--- src/rtl/mem_bus_defs.sv ---
// ============================================================================
// mem_bus_defs
//   Shared encodings for the block mover and its memory-side bus.
//   Revision: 1.0
// ============================================================================
`default_nettype none

package mem_bus_defs;

    typedef enum logic [1:0] {
        IDLE = 2'd0,
        RD   = 2'd1,
        WR   = 2'd2,
        DONE = 2'd3
    } state_t;

    localparam logic MODE_COPY = 1'b0;
    localparam logic MODE_FILL = 1'b1;

    // Memory enables are active low
    localparam logic MEM_ON    = 1'b0;
    localparam logic MEM_OFF   = 1'b1;

endpackage

`default_nettype wire

--- src/rtl/mem_xfer_counter.sv ---
// ============================================================================
// mem_xfer_counter
//   Source/destination pointers, remaining-word count and words-written tally.
//   Revision: 1.0
// ============================================================================
`default_nettype none

module mem_xfer_counter #(
    parameter int AddrWidth = 8
) (
    input  logic                 clk,
    input  logic                 rst_n,
    input  logic                 load,
    input  logic                 step,
    input  logic [AddrWidth-1:0] src_base,
    input  logic [AddrWidth-1:0] dst_base,
    input  logic [AddrWidth:0]   length,
    output logic [AddrWidth-1:0] src_ptr,
    output logic [AddrWidth-1:0] dst_ptr,
    output logic [AddrWidth:0]   words_done,
    output logic                 last
);

    localparam logic [AddrWidth-1:0] C_ONE_A = AddrWidth'(1);
    localparam logic [AddrWidth:0]   C_ONE_R = (AddrWidth + 1)'(1);

    logic [AddrWidth:0] r_remaining;

    // Pointers wrap naturally at 2^AddrWidth
    always_ff @(posedge clk or negedge rst_n) begin
        if (!rst_n) begin
            src_ptr     <= '0;
            dst_ptr     <= '0;
            words_done  <= '0;
            r_remaining <= '0;
        end else if (load) begin
            src_ptr     <= src_base;
            dst_ptr     <= dst_base;
            words_done  <= '0;
            r_remaining <= length;
        end else if (step) begin
            src_ptr     <= src_ptr + C_ONE_A;
            dst_ptr     <= dst_ptr + C_ONE_A;
            words_done  <= words_done + C_ONE_R;
            r_remaining <= r_remaining - C_ONE_R;
        end
    end

    assign last = (r_remaining == C_ONE_R);

endmodule

`default_nettype wire

--- src/rtl/mem_block_mover.sv ---
// ============================================================================
// mem_block_mover
//   Block copy / block fill initiator for an active-low single-port BRAM.
//   Revision: 1.0
// ============================================================================
`default_nettype none

module mem_block_mover
    import mem_bus_defs::*;
#(
    parameter int AddrWidth = 8,
    parameter int DataWidth = 16
) (
    input  logic                 Clk,
    input  logic                 Reset_N,
    input  logic                 Start,
    input  logic                 Mode,
    input  logic [AddrWidth-1:0] Src_Addr,
    input  logic [AddrWidth-1:0] Dst_Addr,
    input  logic [AddrWidth:0]   Length,
    input  logic [DataWidth-1:0] Fill_Value,
    input  logic                 Abort,
    output logic                 Busy,
    output logic                 Done,
    output logic                 Aborted,
    output logic [AddrWidth:0]   Words_Done,
    output logic [AddrWidth-1:0] Mem_Address,
    output logic [DataWidth-1:0] Mem_DIn,
    input  logic [DataWidth-1:0] Mem_DOut,
    output logic                 Mem_Write_EN,
    output logic                 Mem_En
);

    localparam logic [AddrWidth-1:0] C_ONE_A = AddrWidth'(1);

    state_t               r_state;
    logic                 r_mode;
    logic [DataWidth-1:0] r_fill;

    logic                 w_load;
    logic                 w_step;
    logic [AddrWidth-1:0] w_src_ptr;
    logic [AddrWidth-1:0] w_dst_ptr;
    logic                 w_last;

    assign w_load = (r_state == IDLE) && Start;
    assign w_step = (r_state == WR);

    mem_xfer_counter #(
        .AddrWidth (AddrWidth)
    ) u_counter (
        .clk        (Clk),
        .rst_n      (Reset_N),
        .load       (w_load),
        .step       (w_step),
        .src_base   (Src_Addr),
        .dst_base   (Dst_Addr),
        .length     (Length),
        .src_ptr    (w_src_ptr),
        .dst_ptr    (w_dst_ptr),
        .words_done (Words_Done),
        .last       (w_last)
    );

    // Memory-side outputs are set for the state being entered, so they are
    // already stable when the memory samples on the following negedge.
    always_ff @(posedge Clk or negedge Reset_N) begin
        if (!Reset_N) begin
            r_state      <= IDLE;
            r_mode       <= MODE_COPY;
            r_fill       <= '0;
            Busy         <= 1'b0;
            Done         <= 1'b0;
            Aborted      <= 1'b0;
            Mem_Address  <= '0;
            Mem_DIn      <= '0;
            Mem_En       <= MEM_OFF;
            Mem_Write_EN <= MEM_OFF;
        end else begin
            Done <= 1'b0;
            case (r_state)
                IDLE: begin
                    if (Start) begin
                        r_mode  <= Mode;
                        r_fill  <= Fill_Value;
                        Aborted <= 1'b0;
                        if (Length == '0) begin
                            r_state <= DONE;
                            Done    <= 1'b1;
                        end else if (Mode == MODE_COPY) begin
                            r_state      <= RD;
                            Busy         <= 1'b1;
                            Mem_En       <= MEM_ON;
                            Mem_Write_EN <= MEM_OFF;
                            Mem_Address  <= Src_Addr;
                        end else begin
                            r_state      <= WR;
                            Busy         <= 1'b1;
                            Mem_En       <= MEM_ON;
                            Mem_Write_EN <= MEM_ON;
                            Mem_Address  <= Dst_Addr;
                            Mem_DIn      <= Fill_Value;
                        end
                    end
                end
                RD: begin
                    if (Abort) begin
                        r_state      <= DONE;
                        Busy         <= 1'b0;
                        Done         <= 1'b1;
                        Aborted      <= 1'b1;
                        Mem_En       <= MEM_OFF;
                        Mem_Write_EN <= MEM_OFF;
                    end else begin
                        r_state      <= WR;
                        Mem_Write_EN <= MEM_ON;
                        Mem_Address  <= w_dst_ptr;
                        Mem_DIn      <= Mem_DOut;
                    end
                end
                WR: begin
                    if (Abort || w_last) begin
                        r_state      <= DONE;
                        Busy         <= 1'b0;
                        Done         <= 1'b1;
                        Aborted      <= Abort;
                        Mem_En       <= MEM_OFF;
                        Mem_Write_EN <= MEM_OFF;
                    end else if (r_mode == MODE_COPY) begin
                        r_state      <= RD;
                        Mem_Write_EN <= MEM_OFF;
                        Mem_Address  <= w_src_ptr + C_ONE_A;
                    end else begin
                        Mem_Address  <= w_dst_ptr + C_ONE_A;
                        Mem_DIn      <= r_fill;
                    end
                end
                DONE: begin
                    r_state <= IDLE;
                end
                default: begin
                    r_state <= IDLE;
                end
            endcase
        end
    end

endmodule

`default_nettype wire

--- config.mk ---
export PLATFORM = asap7
export DESIGN_NAME = mem_block_mover
export DESIGN_NICKNAME = d
export VERILOG_FILES = /design/src/rtl/mem_bus_defs.sv /design/src/rtl/mem_xfer_counter.sv /design/src/rtl/mem_block_mover.sv
export SDC_FILE = /design/constraint.sdc
export NUM_CORES = 1
export LEC_CHECK = 0
export BUFFER_PORTS_ARGS = -buffer_cell BUFx2_ASAP7_75t_R
export CORE_UTILIZATION = 30
export CORNER = TC
export CTS_CLUSTER_DIAMETER = 25
export DETAILED_ROUTE_END_ITERATION = 8
export HOLD_SLACK_MARGIN = 3.0
export PLACE_DENSITY = 0.48
export SYNTH_ARGS = -nofsm -noshare
export SYNTH_HDL_FRONTEND = slang
export SYNTH_SLANG_ARGS = --single-unit
--- constraint.sdc ---
# times in ps, capacitances in fF
create_clock -name Clk -period 320 [get_ports Clk]
set_input_delay 32 -clock Clk [delete_from_list [all_inputs] [get_ports Clk]]
set_output_delay 32 -clock Clk [all_outputs]
set_load 1 [all_outputs]
--- asap7_excerpts/config.mk ---
# Excerpt of asap7/config.mk
# The design's config.mk overrides what is set with ?=.
export DONT_USE_CELLS          = *x1p*_ASAP7* *xp*_ASAP7*
export DONT_USE_CELLS          += SDF* ICG*
export MIN_ROUTING_LAYER       ?= M2
export MIN_CLK_ROUTING_LAYER   ?= M4
export MAX_ROUTING_LAYER       ?= M7
--- asap7_excerpts/tech.lef ---
# Excerpt of asap7/lef/asap7_tech_1x_201209.lef
LAYER M2
  TYPE ROUTING ;
  DIRECTION HORIZONTAL ;
  WIDTH 0.018 ;
  PITCH 0.045 0.036 ;
END M2
LAYER M3
  TYPE ROUTING ;
  DIRECTION VERTICAL ;
  PITCH 0.036 ;
  WIDTH 0.018 ;
END M3
LAYER M4
  TYPE ROUTING ;
  DIRECTION HORIZONTAL ;
  PITCH 0.048 ;
  WIDTH 0.024 ;
END M4
LAYER M5
  TYPE ROUTING ;
  DIRECTION VERTICAL ;
  PITCH 0.048 ;
  WIDTH 0.024 ;
END M5
LAYER M6
  TYPE ROUTING ;
  DIRECTION HORIZONTAL ;
  PITCH 0.064 ;
  WIDTH 0.032 ;
END M6
LAYER M7
  TYPE ROUTING ;
  DIRECTION VERTICAL ;
  PITCH 0.064 ;
  WIDTH 0.032 ;
  TYPE ROUTING ;
  DIRECTION VERTICAL ;
END M7
# Excerpt of asap7/lef/asap7sc7p5t_28_R_1x_220121a.lef
SITE asap7sc7p5t
  CLASS CORE ;
  SIZE 0.054 BY 0.270 ;
END asap7sc7p5t
--- asap7_excerpts/setRC.tcl ---
# Excerpt of asap7/setRC.tcl
# Resistance in kohm and capacitance in fF, per um of wire. Final timing uses extracted values instead.
set_layer_rc -layer M2 -resistance 4.62311E-02 -capacitance 1.84542E-01
set_layer_rc -layer M3 -resistance 3.63251E-02 -capacitance 1.53955E-01
set_layer_rc -layer M4 -resistance 2.03083E-02 -capacitance 1.89434E-01
set_layer_rc -layer M5 -resistance 1.93005E-02 -capacitance 1.71593E-01
set_layer_rc -layer M6 -resistance 1.18619E-02 -capacitance 1.76146E-01
set_layer_rc -layer M7 -resistance 1.25311E-02 -capacitance 1.47030E-01
set_wire_rc -signal -resistance 3.23151E-02 -capacitance 1.73323E-01
set_wire_rc -clock -resistance 5.13971E-02 -capacitance 1.44549E-01
--- asap7_excerpts/cells.lib ---
/* An excerpt, not the whole library; the values are those that the flow read. Cells: for some kinds
   of gate, the type with the most total area after synthesis of run 1. It also covers part of the
   worst setup path after synthesis of run 1. Delay tables are given for some arcs of that path, cut
   to the rows and columns near its slews and loads. The other tables are samples, cut to their
   first index points. Units and nominal conditions, the same in each file, are given once.
   Everything else is left out. */
/* asap7/lib/NLDM/asap7sc7p5t_AO_RVT_TT_nldm_211120.lib.gz */
library (asap7sc7p5t_AO_RVT_TT_nldm_211120) {
  delay_model : table_lookup;
  capacitive_load_unit (1,ff);
  leakage_power_unit : "1pW";
  time_unit : "1ps";
  voltage_unit : "1V";
  nom_temperature : 25;
  nom_voltage : 0.7;
  operating_conditions (PVT_0P7V_25C) {
    process : 1;
    temperature : 25;
    voltage : 0.7;
  }
  lu_table_template (delay_template_7x7_x1) {
    variable_1 : input_net_transition;
    variable_2 : total_output_net_capacitance;
  }
  power_lut_template (power_template_7x7_x1) {
    variable_1 : input_transition_time;
    variable_2 : total_output_net_capacitance;
  }
  cell (AO21x1_ASAP7_75t_R) {
    area : 0.08748;
    leakage_power () {
      value : 121.333;
    }
    pin (Y) {
      direction : output;
      function : "(A1 * A2) + (B)";
      max_capacitance : 46.08;
      internal_power () {
        related_pin : "B";
        when : "(!A1 * !A2)";
        rise_power (power_template_7x7_x1) {
          index_1 ("5, 10, 20");
          index_2 ("0.72, 1.44");
          values ( \
            "0.101072, 0.105126", \
            "0.096912, 0.100737", \
            "0.092836, 0.0960597" \
          );
        }
      }
    }
    pin (A1) {
      direction : input;
      capacitance : 0.556025;
    }
    pin (A2) {
      direction : input;
      capacitance : 0.57002;
    }
    pin (B) {
      direction : input;
      capacitance : 0.570737;
    }
  }
  cell (AO21x2_ASAP7_75t_R) {
    area : 0.10206;
    pin (Y) {
      direction : output;
      function : "(A1 * A2) + (B)";
      max_capacitance : 92.16;
      timing () {
        related_pin : "A1";
        timing_sense : positive_unate;
        timing_type : combinational;
        cell_fall (delay_template_7x7_x1) {
          index_1 ("10, 20");
          index_2 ("2.88, 5.76, 11.52");
          values ( \
            "29.1681, 34.9186, 45.0047", \
            "32.4551, 38.2093, 48.3022" \
          );
        }
      }
    }
    pin (A1) {
      direction : input;
      capacitance : 0.556339;
    }
    pin (A2) {
      direction : input;
      capacitance : 0.5718;
    }
    pin (B) {
      direction : input;
      capacitance : 0.572446;
    }
  }
}
/* asap7/lib/NLDM/asap7sc7p5t_INVBUF_RVT_TT_nldm_220122.lib.gz */
library (asap7sc7p5t_INVBUF_RVT_TT_nldm_211120) {
  lu_table_template (delay_template_7x7_x1) {
    variable_1 : input_net_transition;
    variable_2 : total_output_net_capacitance;
  }
  cell (BUFx6f_ASAP7_75t_R) {
    area : 0.1458;
    pin (Y) {
      direction : output;
      function : "A";
      max_capacitance : 184.32;
      timing () {
        related_pin : "A";
        timing_sense : positive_unate;
        timing_type : combinational;
        cell_fall (delay_template_7x7_x1) {
          index_1 ("10, 20");
          index_2 ("5.76, 11.52");
          values ( \
            "19.9362, 23.7036", \
            "23.4789, 27.2467" \
          );
        }
      }
    }
    pin (A) {
      direction : input;
      capacitance : 1.20287;
    }
  }
}
/* asap7/lib/NLDM/asap7sc7p5t_SEQ_RVT_TT_nldm_220123.lib */
library (asap7sc7p5t_SEQ_RVT_TT_nldm_220123) {
  lu_table_template (delay_template_7x7) {
    variable_1 : input_net_transition;
    variable_2 : total_output_net_capacitance;
  }
  power_lut_template (passive_power_template_7x1) {
    variable_1 : input_transition_time;
  }
  cell (DFFASRHQNx1_ASAP7_75t_R) {
    area : 0.37908;
    leakage_power () {
      value : 288.555;
    }
    pin (QN) {
      direction : output;
      function : "IQN";
      max_capacitance : 46.08;
      timing () {
        related_pin : "CLK";
        timing_sense : non_unate;
        timing_type : rising_edge;
        cell_rise (delay_template_7x7) {
          index_1 ("5, 10");
          index_2 ("2.88, 5.76, 11.52");
          values ( \
            "65.0016, 79.1087, 103.387", \
            "66.7304, 80.8384, 105.117" \
          );
        }
      }
    }
    pin (CLK) {
      direction : input;
      capacitance : 0.462899;
      internal_power () {
        when : "(!D * !RESETN * !SETN * !QN)";
        rise_power (passive_power_template_7x1) {
          index_1 ("5, 10");
          values ( \
            "0.267014, 0.264108" \
          );
        }
      }
    }
    pin (D) {
      direction : input;
      capacitance : 0.561679;
    }
    pin (RESETN) {
      direction : input;
      capacitance : 0.73979;
    }
    pin (SETN) {
      direction : input;
      capacitance : 1.07945;
    }
    ff (IQN,IQNN) {
      clear : "!SETN";
      clocked_on : "CLK";
      next_state : "!D";
      preset : "!RESETN";
    }
  }
}
/* asap7/lib/NLDM/asap7sc7p5t_SIMPLE_RVT_TT_nldm_211120.lib.gz */
library (asap7sc7p5t_SIMPLE_RVT_TT_nldm_211120) {
  lu_table_template (delay_template_7x7_x1) {
    variable_1 : input_net_transition;
    variable_2 : total_output_net_capacitance;
  }
  cell (AND2x2_ASAP7_75t_R) {
    area : 0.08748;
    pin (Y) {
      direction : output;
      function : "(A * B)";
      max_capacitance : 92.16;
      timing () {
        related_pin : "A";
        timing_sense : positive_unate;
        timing_type : combinational;
        cell_fall (delay_template_7x7_x1) {
          index_1 ("10, 20, 40");
          index_2 ("1.44, 2.88, 5.76, 11.52");
          values ( \
            "21.725, 24.9537, 30.1952, 40.002", \
            "25.4196, 28.5315, 33.8085, 43.554", \
            "32.0602, 35.2617, 40.5906, 50.3558" \
          );
        }
      }
    }
    pin (A) {
      direction : input;
      capacitance : 0.483326;
    }
    pin (B) {
      direction : input;
      capacitance : 0.526322;
    }
  }
  cell (NAND2x1_ASAP7_75t_R) {
    area : 0.08748;
    leakage_power () {
      value : 91.2355;
    }
    pin (Y) {
      direction : output;
      function : "(!A) + (!B)";
      max_capacitance : 46.08;
    }
    pin (A) {
      direction : input;
      capacitance : 0.990183;
    }
    pin (B) {
      direction : input;
      capacitance : 0.990331;
    }
  }
  cell (OR4x1_ASAP7_75t_R) {
    area : 0.10206;
    pin (Y) {
      direction : output;
      function : "(A) + (B) + (C) + (D)";
      max_capacitance : 46.08;
      timing () {
        related_pin : "B";
        timing_sense : positive_unate;
        timing_type : combinational;
        cell_fall (delay_template_7x7_x1) {
          index_1 ("10, 20");
          index_2 ("0.72, 1.44, 2.88");
          values ( \
            "35.3552, 39.434, 46.0291", \
            "37.5363, 41.6042, 48.1986" \
          );
        }
      }
    }
    pin (A) {
      direction : input;
      capacitance : 0.596175;
    }
    pin (B) {
      direction : input;
      capacitance : 0.551855;
    }
    pin (C) {
      direction : input;
      capacitance : 0.547777;
    }
    pin (D) {
      direction : input;
      capacitance : 0.567232;
    }
  }
}
## Use of the excerpt's cells after synthesis of run 1

Instances and area:

| library cell | count | total area (sq um) |
|---|---|---|
| DFFASRHQNx1 | 82 | 31.085 |
| AO21x1 | 67 | 5.861 |
| NAND2x1 | 53 | 4.636 |
| OR4x1 | 21 | 2.143 |
| AND2x2 | 19 | 1.662 |
| BUFx6f | 3 | 0.437 |
| AO21x2 | 1 | 0.102 |
| types not in the excerpt (37) | 334 | 30.633 |
| all cells | 580 | 76.560 |

## Worst setup path after synthesis of run 1, arc by arc

Ideal clock, no wire load.

- Kind: reg2reg
- Clock arrival at the launching flip-flop: 0.0 ps

Arc by arc:

| library cell | arc | transitions | input slew (ps) | load (fF) | cell delay (ps) | arrival at the output (ps) |
|---|---|---|---|---|---|---|
| DFFASRHQNx1 | CLK -> QN | rise -> rise | 0.0 | 6.42 | 80.2 | 80.2 |
| INVx4 | A -> Y | rise -> fall | 68.6 | 4.91 | 19.7 | 99.8 |
| AND2x2 | A -> Y | fall -> fall | 22.5 | 4.15 | 31.7 | 131.5 |
| AO21x2 | A1 -> Y | fall -> fall | 19.4 | 3.06 | 32.6 | 164.2 |
| AO21x1 | A1 -> Y | fall -> fall | 16.8 | 1.20 | 25.4 | 189.6 |
| BUFx6f | A -> Y | fall -> fall | 13.2 | 6.65 | 21.7 | 211.2 |
| BUFx3 | A -> Y | fall -> fall | 12.3 | 5.52 | 24.8 | 236.1 |
| OR4x1 | B -> Y | fall -> fall | 17.0 | 1.25 | 39.9 | 276.0 |
| OAI21x1 | B -> Y | fall -> rise | 17.9 | 0.56 | 9.1 | 285.0 |

- Arrival: 285.0 ps
- Data required time: 293.1 ps
- Path slack: 8.0 ps

==> results of run 1 <==
-- cell families (layout without fill, tap and decap cells) --
logic type | count (synthesis) | after routing | synth area share (%)
AO/OA/AOI/OAI | 189 | 189 | 27.1
AND/OR/NAND/NOR | 174 | 174 | 21.2
buffers and inverters | 125 | 297 | 9.24
flip-flops | 82 | 82 | 40.6
XOR/XNOR | 9 | 9 | 1.89
other | 1 | 82 | 0.0571
-- power by group --
part / switching [mW] / total (mW) / internal [mW]
logic: 0.641 / 1.28 / 0.637
registers: 0.105 / 0.600 / 0.495
clock network: 0.109 / 0.201 / 0.0918
total: 0.855 / 2.08 / 1.22
-- cell usage after synthesis, types with 2 or more instances --
cell type / instances / share of area, %
NAND2x1: 53 / 6.1
OR3x1: 20 / 2.3
XNOR2x2: 5 / 1.0
AO32x1: 20 / 3.0
AOI21x1: 8 / 1.2
OA22x2: 2 / 0.38
OA211x2: 39 / 5.9
BUFx6f: 3 / 0.57
AO221x1: 9 / 1.7
OAI21x1: 22 / 3.4
INVx1: 86 / 4.9
OR4x1: 21 / 2.8
BUFx2: 32 / 3.0
AO33x2: 2 / 0.38
AO22x1: 2 / 0.34
NOR2x1: 25 / 2.9
XOR2x2: 4 / 0.84
AOI22x1: 3 / 0.57
AND3x1: 12 / 1.4
AND2x2: 19 / 2.2
OA21x2: 9 / 1.2
DFFASRHQNx1: 82 / 41
OR2x2: 11 / 1.3
AND4x1: 5 / 0.67
AO21x1: 67 / 7.7
-- metal layers --
metal  track usage, %  wire length, um  up-vias
M7                  0                0        -
M6                  0                0        0
M5               2.22               61        0
M4               1.70              140       64
M3               15.9             1020      328
M2               17.6              833     3606
M1                  -                -     2432
-- through the flow --
step           setup WS [ps]  power (mW)
3_3_place_gp            18.4        1.86
4_1_cts                 8.51        2.08
3_5_place_dp            13.6        1.87
2_1_floorplan           8.03        1.60
6_report                12.2        2.08
5_1_grt                 2.79        2.17
-- state kept, by name (all words and copies together), names as in the netlist --
signal	count
u_counter.dst_ptr	8
u_counter.words_done	9
Mem_Address	8
Mem_DIn	16
Mem_En	1
Aborted	1
u_counter.r_remaining	9
r_mode	1
Busy	1
u_counter.src_ptr	8
r_state	2
Mem_Write_EN	1
r_fill	16
Done	1
-- critical path, stage by stage, from the launching register on --
cell and delay, ps:
DFFASRHQNx1 69, AND2x4 30, AND5x2 31, AO21x2 30, AO21x1 40, BUFx6f 31
OR4x1 42, OAI21x1 10
-- worst max path at each step --
stage | cells past startpoint | end | slack, ps | startpoint
3_3_place_gp | 6 | Mem_DIn[3] | 18 | u_counter.r_remaining[2]
3_5_place_dp | 6 | Mem_DIn[2] | 14 | r_state[1]
5_1_grt | 7 | Mem_DIn[5] | 3 | u_counter.r_remaining[3]
6_report | 7 | Mem_DIn[12] | 12 | u_counter.r_remaining[3]
4_1_cts | 6 | Mem_DIn[2] | 9 | u_counter.r_remaining[3]
2_1_floorplan | 8 | Mem_DIn[0] | 8 | r_state[1]
-- final cells by class --
type                       count  share of cell area, %
tie                           82                   3.68
multi-input combinational    372                   39.3
clock inverter                 3                  0.254
inverter                      87                   3.96
tap                          116                   3.47
timing repair buffer         194                   15.9
sequential                    82                   31.9
clock buffer                  13                   1.58
-- repair_timing --
| item | 4_1_cts | 5_1_grt |
|---|---|---|
| hold endpoints to repair | 77 | 8 |
| setup buffers | 0 | 2 |
| hold buffers | 47 | 8 |
| setup endpoints to repair | 0 | 4 |
==> summary.md, run 1 <==
| Metric | Value |
|---|---|
| Clk_skew | 5.44 ps |
| Via-to-Cell Ratio | between 6 and 7 |
| Worst r2r src | u_counter.r_remaining[3] |
| I/O pin count | 100 |
| Fin crit period | 308 ps |
| 1st-iter DRT viols | 145 |
| Vias in the first global route | 5993 |
| Clock Tree Buf Depth | 2 |
| CTS tree | built |
| FILL cells | roughly 1300 |
| First drt pass iteration count | 4 |
| Pins Over Slew Limit | 0 |
| Slew @ Worst Pin | 120 ps |
| Worst Setup End Kind | flip-flop |
| VDD IR max | a little under 0.006 V |
| CTS Buf Count | 9 |
| Total gr overflow | 0 |
| Worst hold start | Fill_Value[12] |
| H-tree levels | 3 |
| Crit-path max FO | 13 |
| Most common cell after layout, fill and taps aside | BUFx2 |
| Seq/Total Area, Yosys | 40.6% |
| FF-to-FF End | Mem_DIn[12] |
| Worst skew pair latency | roughly 66 ps |
| WS Path Type | reg2reg |
| Die H | around 18 um |
| Crit share post-route | 96.2% |
| Worst-path clk slew | 29 ps |
| Largest net degree at the start of global routing | 57 |
| Pleak | 66.0 nW |
| Fin util | 39.1% |
| Gr usage total | 7.68% |
| Hold_ws | about 6.8 ps |
| Final ANT Viol Nets | 0 |
| F_max | 3250 MHz |
| Register bit total from synthesis | 82 |
| Final Wtd Congestion | 0.548 |
| Final Hold Viols | 0 |
| R2R setup slack | roughly 12 ps |
| Chip width | 18.0 um |
| Cell count after placement | between 800 and 900 |
| Starting Density | a little under a third |
| Most used flip-flop cell after synthesis | DFFASRHQNx1 |
| Number of port buffers | just under 100 |
| CP Launch Type | flip-flop |
| WP data required | 367 ps |
| Post-synthesis cell type count | 44 |
| Post-DP Area | 91.5 sq um |
| Setup Viol. Count Final | 0 |
| DP Wirelength | 1.48 mm |
| Headroom to the max-slew limit | 62.3% |
| Diodes inserted | 0 |
| TNS Setup | 0 ps |
| RSZ-0062 raised after global routing | no |
| Cells after synthesis | 580 |
| Power density over cell area | 21300 mW/mm^2 |
| First-pass GRT wire length | 3.15 mm |
| Commonest non-fill, non-tap cells in the layout | BUFx2 (154), INVx1 (85), DFFASRHQNx1 (82), TIEHIx1 (82), AO21x1 (67) |
| Clock Sinks | 82 |
| Area grow syn2layout | 27.4% |
| Multi-input gate area | around 38 sq um |
| Crit path arrival time | about 350 ps |
| Drt total wl | 2.06 mm |
| DR vias | 6430 |
| Final Non-Filler Cells | 949 |
| Hold endpoint | r_fill[12] |
| Post-Layout Inst Area | 97.6 sq um |
| Full die area | 323 sq um |
| Fraction of registers with async set/reset | 100% |
| Root buf cell | BUFx4 |
| Hold Crit Class | in2reg |
| Row cnt | 58 |
| Share of post-route cells with drive strength above 1 | 37.6% |
| Register area | 31.1 sq um |
| Cell count of the worst reg-to-reg path | 7 |
| Core box area | about 250 sq um |
| Layout net count | 890 |
| Post-synthesis average cell area | 0.132 sq um |
| Max-cap violations | 0 |
| Post-CTS Resized | 0 |
| Syn. warnings | 1 |
| Status | finished clean |
| Hold Path Cell Cnt | 3 |
| Drt wl/cell | 2.17 um |
| Post-Syn Area | 76.6 sq um |
| Drt drc | 0 |
Power figures use the tool's default switching activity.
==> inputs of run 2 (changes only) <==
CORE_UTILIZATION = 52   (was 30)
PLACE_DENSITY = 0.76   (was 0.48)
REMOVE_ABC_BUFFERS = 1   (was default)
SKIP_CTS_REPAIR_TIMING = 1   (was default)
==> summary.md, run 2 (synthesis results as in run 1) <==
| Metric | Value |
|---|---|
| Pins Over Slew Limit | 0 |
| Delay-heaviest family, CP | buffers and inverters |
| Headroom to the max-slew limit | 59.6% |
| Wire length on M2 | approximately 600 um |
| Diodes inserted | 0 |
| Worst r2r src | r_state[0] |
| Worst Setup End Kind | flip-flop |
| Max-cap violations | 0 |
| Share of post-route cells with drive strength above 1 | 36.1% |
| Worst skew pair latency | 64 ps |
| Hold Crit Class | in2reg |
| Cell count of the worst reg-to-reg path | 6 |
| Total power draw | 2.00 mW |
| Most common cell after layout, fill and taps aside | BUFx2 |
| Crit path arrival time | 359 ps |
| H-tree levels | 3 |
| Largest regs | Mem_DIn x16, r_fill x16 |
| First drt pass iteration count | 4 |
| CP Launch Type | flip-flop |
| DR vias | approximately 6300 |
| FILL cells | slightly below 800 |
| Critical Path Sink | u_counter.r_remaining[5] |
| Final Hold Viols | 0 |
| Slew @ Worst Pin | 129 ps |
| FF-to-FF End | u_counter.r_remaining[5] |
| CTS Buf Count | 9 |
| Die H | 14.1 um |
| Clock Tree Buf Depth | 2 |
| CP peak stage delay | between 70 and 80 ps |
| Setup Viol. Count Final | 0 |
| Status | finished clean |
| Drt drc | 0 |
| Number of port buffers | 99 |
| RSZ-0062 raised after global routing | no |
| M4 wire length | 231 um |
| DP Wirelength | 1.30 mm |
| Number of stages on the worst setup path | 6 |
| Largest net degree at the start of global routing | 57 |
| Pleak | 63.6 nW |
| Starting Density | 53.3% |
| WP data required | 369 ps |
| F_max | 3230 MHz |
| Vias in the first global route | approximately 5700 |
| Row cnt | between 40 and 50 |
| Layout net count | 873 |
| I/O pin count | 100 |
| Power density over cell area | 21100 mW/mm^2 |
| Total gr overflow | 0 |
| Gr usage total | between 10% and 20% |
| Drt total wl | 1.75 mm |
| Chip width | between 10 and 15 um |
| Final Wtd Congestion | 0.585 |
| Core box area | 144 sq um |
| VDD IR max | 0.00681 V |
| Clk_skew | about 4.3 ps |
| Crit path from | r_state[0] |
| CTS tree | built |
| R2R setup slack | 10 ps |
| Clock Sinks | between 80 and 90 |
| Full die area | ~200 sq um |
| Via-to-Cell Ratio | 7.03 |
| Final ANT Viol Nets | 0 |
| Root buf cell | BUFx4 |
| Crit-path max FO | 16 |
| First-pass GRT wire length | 2.78 mm |
| Area grow syn2layout | 23.8% |
| Commonest non-fill, non-tap cells in the layout | BUFx2 (142), INVx1 (85), DFFASRHQNx1 (82), TIEHIx1 (82), AO21x1 (67) |
| Slowest CP cell | DFFASRHQNx1 |
| Fin crit period | just over 300 ps |
| Drt wl/cell | 1.94 um |
| Final Non-Filler Cells | roughly 900 |
| CP Cell Sequence | BUFx3 -> NAND2x1 -> BUFx3 -> AND2x2 -> AO21x1 -> AO221x1 |
| Worst-path clk slew | 23 ps |
| Worst Path Buf+Inv | 2 |
| CP most frequent cell | BUFx3 |
| WS Path Type | reg2reg |
| Crit share post-route | 96.8% |
| 1st-iter DRT viols | 207 |
| Routed M3 length | 852 um |
| Cell count after placement | 846 |
[run 2: cell types whose count changed in the layout (fill, tap and decap cells not counted)]
cell,change
BUFx10,-1
BUFx2,-12
BUFx3,+1
INVx4,-1
BUFx6f,-6
[run 2: through the flow]
step	instance area [sq um]	util, %	setup TNS [ps]	setup WS [ps]	hold slack [ps]
final	94.8	66.0	0	10.1	5.76
after global routing	94.8	66.0	0	1.08	2.71
after floorplan	76.9	-	-19280	-413	5.33
after detailed placement	90.2	62.8	0	10.3	57.0
after global placement	90.2	62.8	0	19.4	56.4
after CTS	91.7	63.8	0	11.0	-13.9
[run 2: layer usage]
metal  part of all wire (%)  GRT usage, %  up-vias
M6                        0             0        0
M2                       34          25.7     3374
M4                       13          2.55       67
M7                        0             0        -
M5                      3.6          3.76        0
M1                        -             -     2396
M3                       49          21.3      504
[run 2: cell type report]
type                            instances  area, sq um  area share [%]
Clock buffer                           12         1.34            1.41
Sequential cell                        82         31.1            32.8
Clock inverter                          2        0.160           0.169
Inverter                               87         3.86            4.08
Tie cell                               82         3.59            3.78
Multi-Input combinational cell        372         38.4            40.5
Timing Repair Buffer                  177         13.8            14.6
Tap cell                               88         2.57            2.71
[run 2: worst register-to-register path, stage delays in order, from the launching register on]
cell and delay (ps):
DFFASRHQNx1 79, BUFx3 43, NAND2x1 28, BUFx3 40
AND2x2 53, AO21x1 28, AO221x1 25
[run 2: how the worst min path moves through the flow]
stage / start / cells past startpoint / to / slack (ps)
3_5_place_dp: Mem_DIn[1] / 1 / Mem_DIn[1] / 57
2_1_floorplan: Reset_N / 0 / Mem_En / 5
5_1_grt: Length[8] / 3 / u_counter.r_remaining[8] / 3
3_3_place_gp: Mem_DIn[12] / 1 / Mem_DIn[12] / 56
4_1_cts: Reset_N / 1 / Mem_DIn[9] / -14
6_report: Length[8] / 3 / u_counter.r_remaining[8] / 6
[run 2: where the power goes]
| group | internal, mW | switching [mW] | total [mW] |
|---|---|---|---|
| sequential | 0.495 | 0.105 | 0.599 |
| clock | 0.0773 | 0.100 | 0.177 |
| combinational | 0.607 | 0.619 | 1.23 |
| total | 1.18 | 0.824 | 2.00 |
==> inputs of run 3 (changes only) <==
==> constraint.sdc (replaced) <==
# times in ps, capacitances in fF
create_clock -name Clk -period 320 [get_ports Clk]
set_input_delay 64 -clock Clk [delete_from_list [all_inputs] [get_ports Clk]]
set_output_delay 64 -clock Clk [all_outputs]
set_load 1 [all_outputs]
==> summary.md, run 3 (synthesis results as in run 1) <==
| Metric | Value |
|---|---|
| Status | finished clean |
| Worst skew pair latency | about 69 ps |
| Clock Sinks | 82 |
| Headroom to the max-slew limit | 67.8% |
| Full die area | 200 sq um |
| Crit path from | r_state[1] |
| Critical Path Sink | Mem_DIn[11] |
| Slack of the critical path | 5.24 ps |
| Most common cell after layout, fill and taps aside | BUFx2 |
| Crit path arrival time | 362 ps |
| CP Launch Type | flip-flop |
| Via-to-Cell Ratio | 7.32 |
| F_max | approximately 3200 MHz |
| Worst r2r src | r_state[1] |
| Slew @ Worst Pin | 103 ps |
| Root buf cell | BUFx4 |
| FF-to-FF End | Mem_DIn[11] |
| Worst-path clk slew | 30 ps |
| Pre-CTS setup slack | 5.88 ps |
| Crit-path max FO | 25 |
| Row cnt | 44 |
| Commonest non-fill, non-tap cells in the layout | BUFx2 (99), INVx1 (85), DFFASRHQNx1 (82), TIEHIx1 (82), AO21x1 (67) |
| I/O pin count | 100 |
| H-tree levels | 3 |
| Drt drc | 0 |
| DP Wirelength | 1.35 mm |
| VDD IR max | between 0.006 and 0.007 V |
| Clock Tree Buf Depth | 2 |
| Chip width | 14.1 um |
| Max-cap violations | 0 |
| Share of post-route cells with drive strength above 1 | 33.1% |
| Hold_ws | 6.25 ps |
| Power density over cell area | 21900 mW/mm^2 |
| Worst Setup End Kind | flip-flop |
| Cell count of the worst reg-to-reg path | 7 |
| Largest regs | Mem_DIn x16, r_fill x16 |
| Pleak | roughly 62 nW |
| Setup Viol. Count Final | 0 |
| Multi-input gate area | 38.4 sq um |
| Diodes inserted | 0 |
| CTS Buf Count | 9 |
| DR vias | 6328 |
| Post-DP Area | between 90 and 100 sq um |
| WS Path Type | reg2reg |
| 1st-iter DRT viols | 171 |
| Pins Over Slew Limit | 0 |
| Final Hold Viols | 0 |
| Gr usage total | 11.3% |
| Area grow syn2layout | 21.2% |
| First drt pass iteration count | 4 |
| WP data required | 367 ps |
| Core box area | around 140 sq um |
| Clk_skew | between 5 and 6 ps |
| Starting Density | a little over half |
| Die H | 14.1 um |
| Register area | between 30 and 40 sq um |
| First-pass GRT wire length | ~2.9 mm |
| Final ANT Viol Nets | 0 |
| Drt wl/cell | 2.10 um |
| Final Non-Filler Cells | between 800 and 900 |
| Fin crit period | 315 ps |
| R2R setup slack | ~5.2 ps |
| Vias in the first global route | 5957 |
| Post-Layout Inst Area | between 90 and 100 sq um |
| Total gr overflow | 0 |
| CTS tree | built |
| Number of port buffers | between 90 and 100 |
| Final Wtd Congestion | slightly below 0.6 |
| Cell count after placement | between 800 and 900 |
| Drt total wl | 1.82 mm |
| FILL cells | about 780 |
| RSZ-0062 raised after global routing | no |
| Largest net degree at the start of global routing | 35 |
| Crit share post-route | 98.4% |
| Hold Crit Class | in2async |
| Layout net count | 834 |
[run 3: cell count changes in the layout (fill, tap and decap cells not counted), sizes merged]
cell,before,now
BUF,189,147
CKINVDC,0,2
INV,89,92
[run 3: worst max-delay path, stage by stage (launching register included)]
cell and delay (ps):
DFFASRHQNx1 80, BUFx6f 34, OR2x2 31, OAI21x1 16, AO21x1 34, BUFx6f 32, OR4x1 47, OAI21x1 10
[run 3: metrics by stage]
stage | util [%] | setup TNS [ps] | total power [mW]
2_1_floorplan | - | -19280 | 1.51
3_3_place_gp | 62.9 | 0 | 1.81
3_5_place_dp | 62.9 | 0 | 1.83
4_1_cts | 64.3 | 0 | 2.02
5_1_grt | 64.5 | 0 | 2.11
6_report | 64.5 | 0 | 2.03
[run 3: routing by layer]
metal / track usage, % / vias to the layer above / wire [um] / part of all wire, %
M7: 0 / - / 0 / 0
M6: 0 / 0 / 0 / 0
M5: 3.82 / 0 / 69 / 3.8
M4: 2.69 / 84 / 241 / 13
M3: 22.9 / 541 / 889 / 49
M2: 25.9 / 3383 / 615 / 34
M1: - / 2320 / - / -
[run 3: cell type report]
| class | instances | share of cell area [%] |
|---|---|---|
| Tap cell | 88 | 2.77 |
| Timing Repair Buffer | 138 | 12.0 |
| Inverter | 87 | 4.18 |
| Clock buffer | 9 | 0.990 |
| Clock inverter | 7 | 1.24 |
| Tie cell | 82 | 3.87 |
| Sequential cell | 82 | 33.5 |
| Multi-Input combinational cell | 372 | 41.4 |
[run 3: worst min path at each step]
stage,start,slack (ps),endpoint
2_1_floorplan,Reset_N,37,Mem_En
3_3_place_gp,Mem_DIn[1],56,Mem_DIn[1]
3_5_place_dp,Mem_DIn[1],57,Mem_DIn[1]
4_1_cts,Reset_N,6,r_fill[0]
5_1_grt,Reset_N,5,r_fill[0]
6_report,Reset_N,6,r_fill[0]
[run 3: power breakdown]
group	internal (mW)	leakage, nW	switching, mW
sequential	0.494	13.9	0.105
combinational	0.609	45.7	0.633
clock	0.0653	2.00	0.127
total	1.17	61.6	0.865
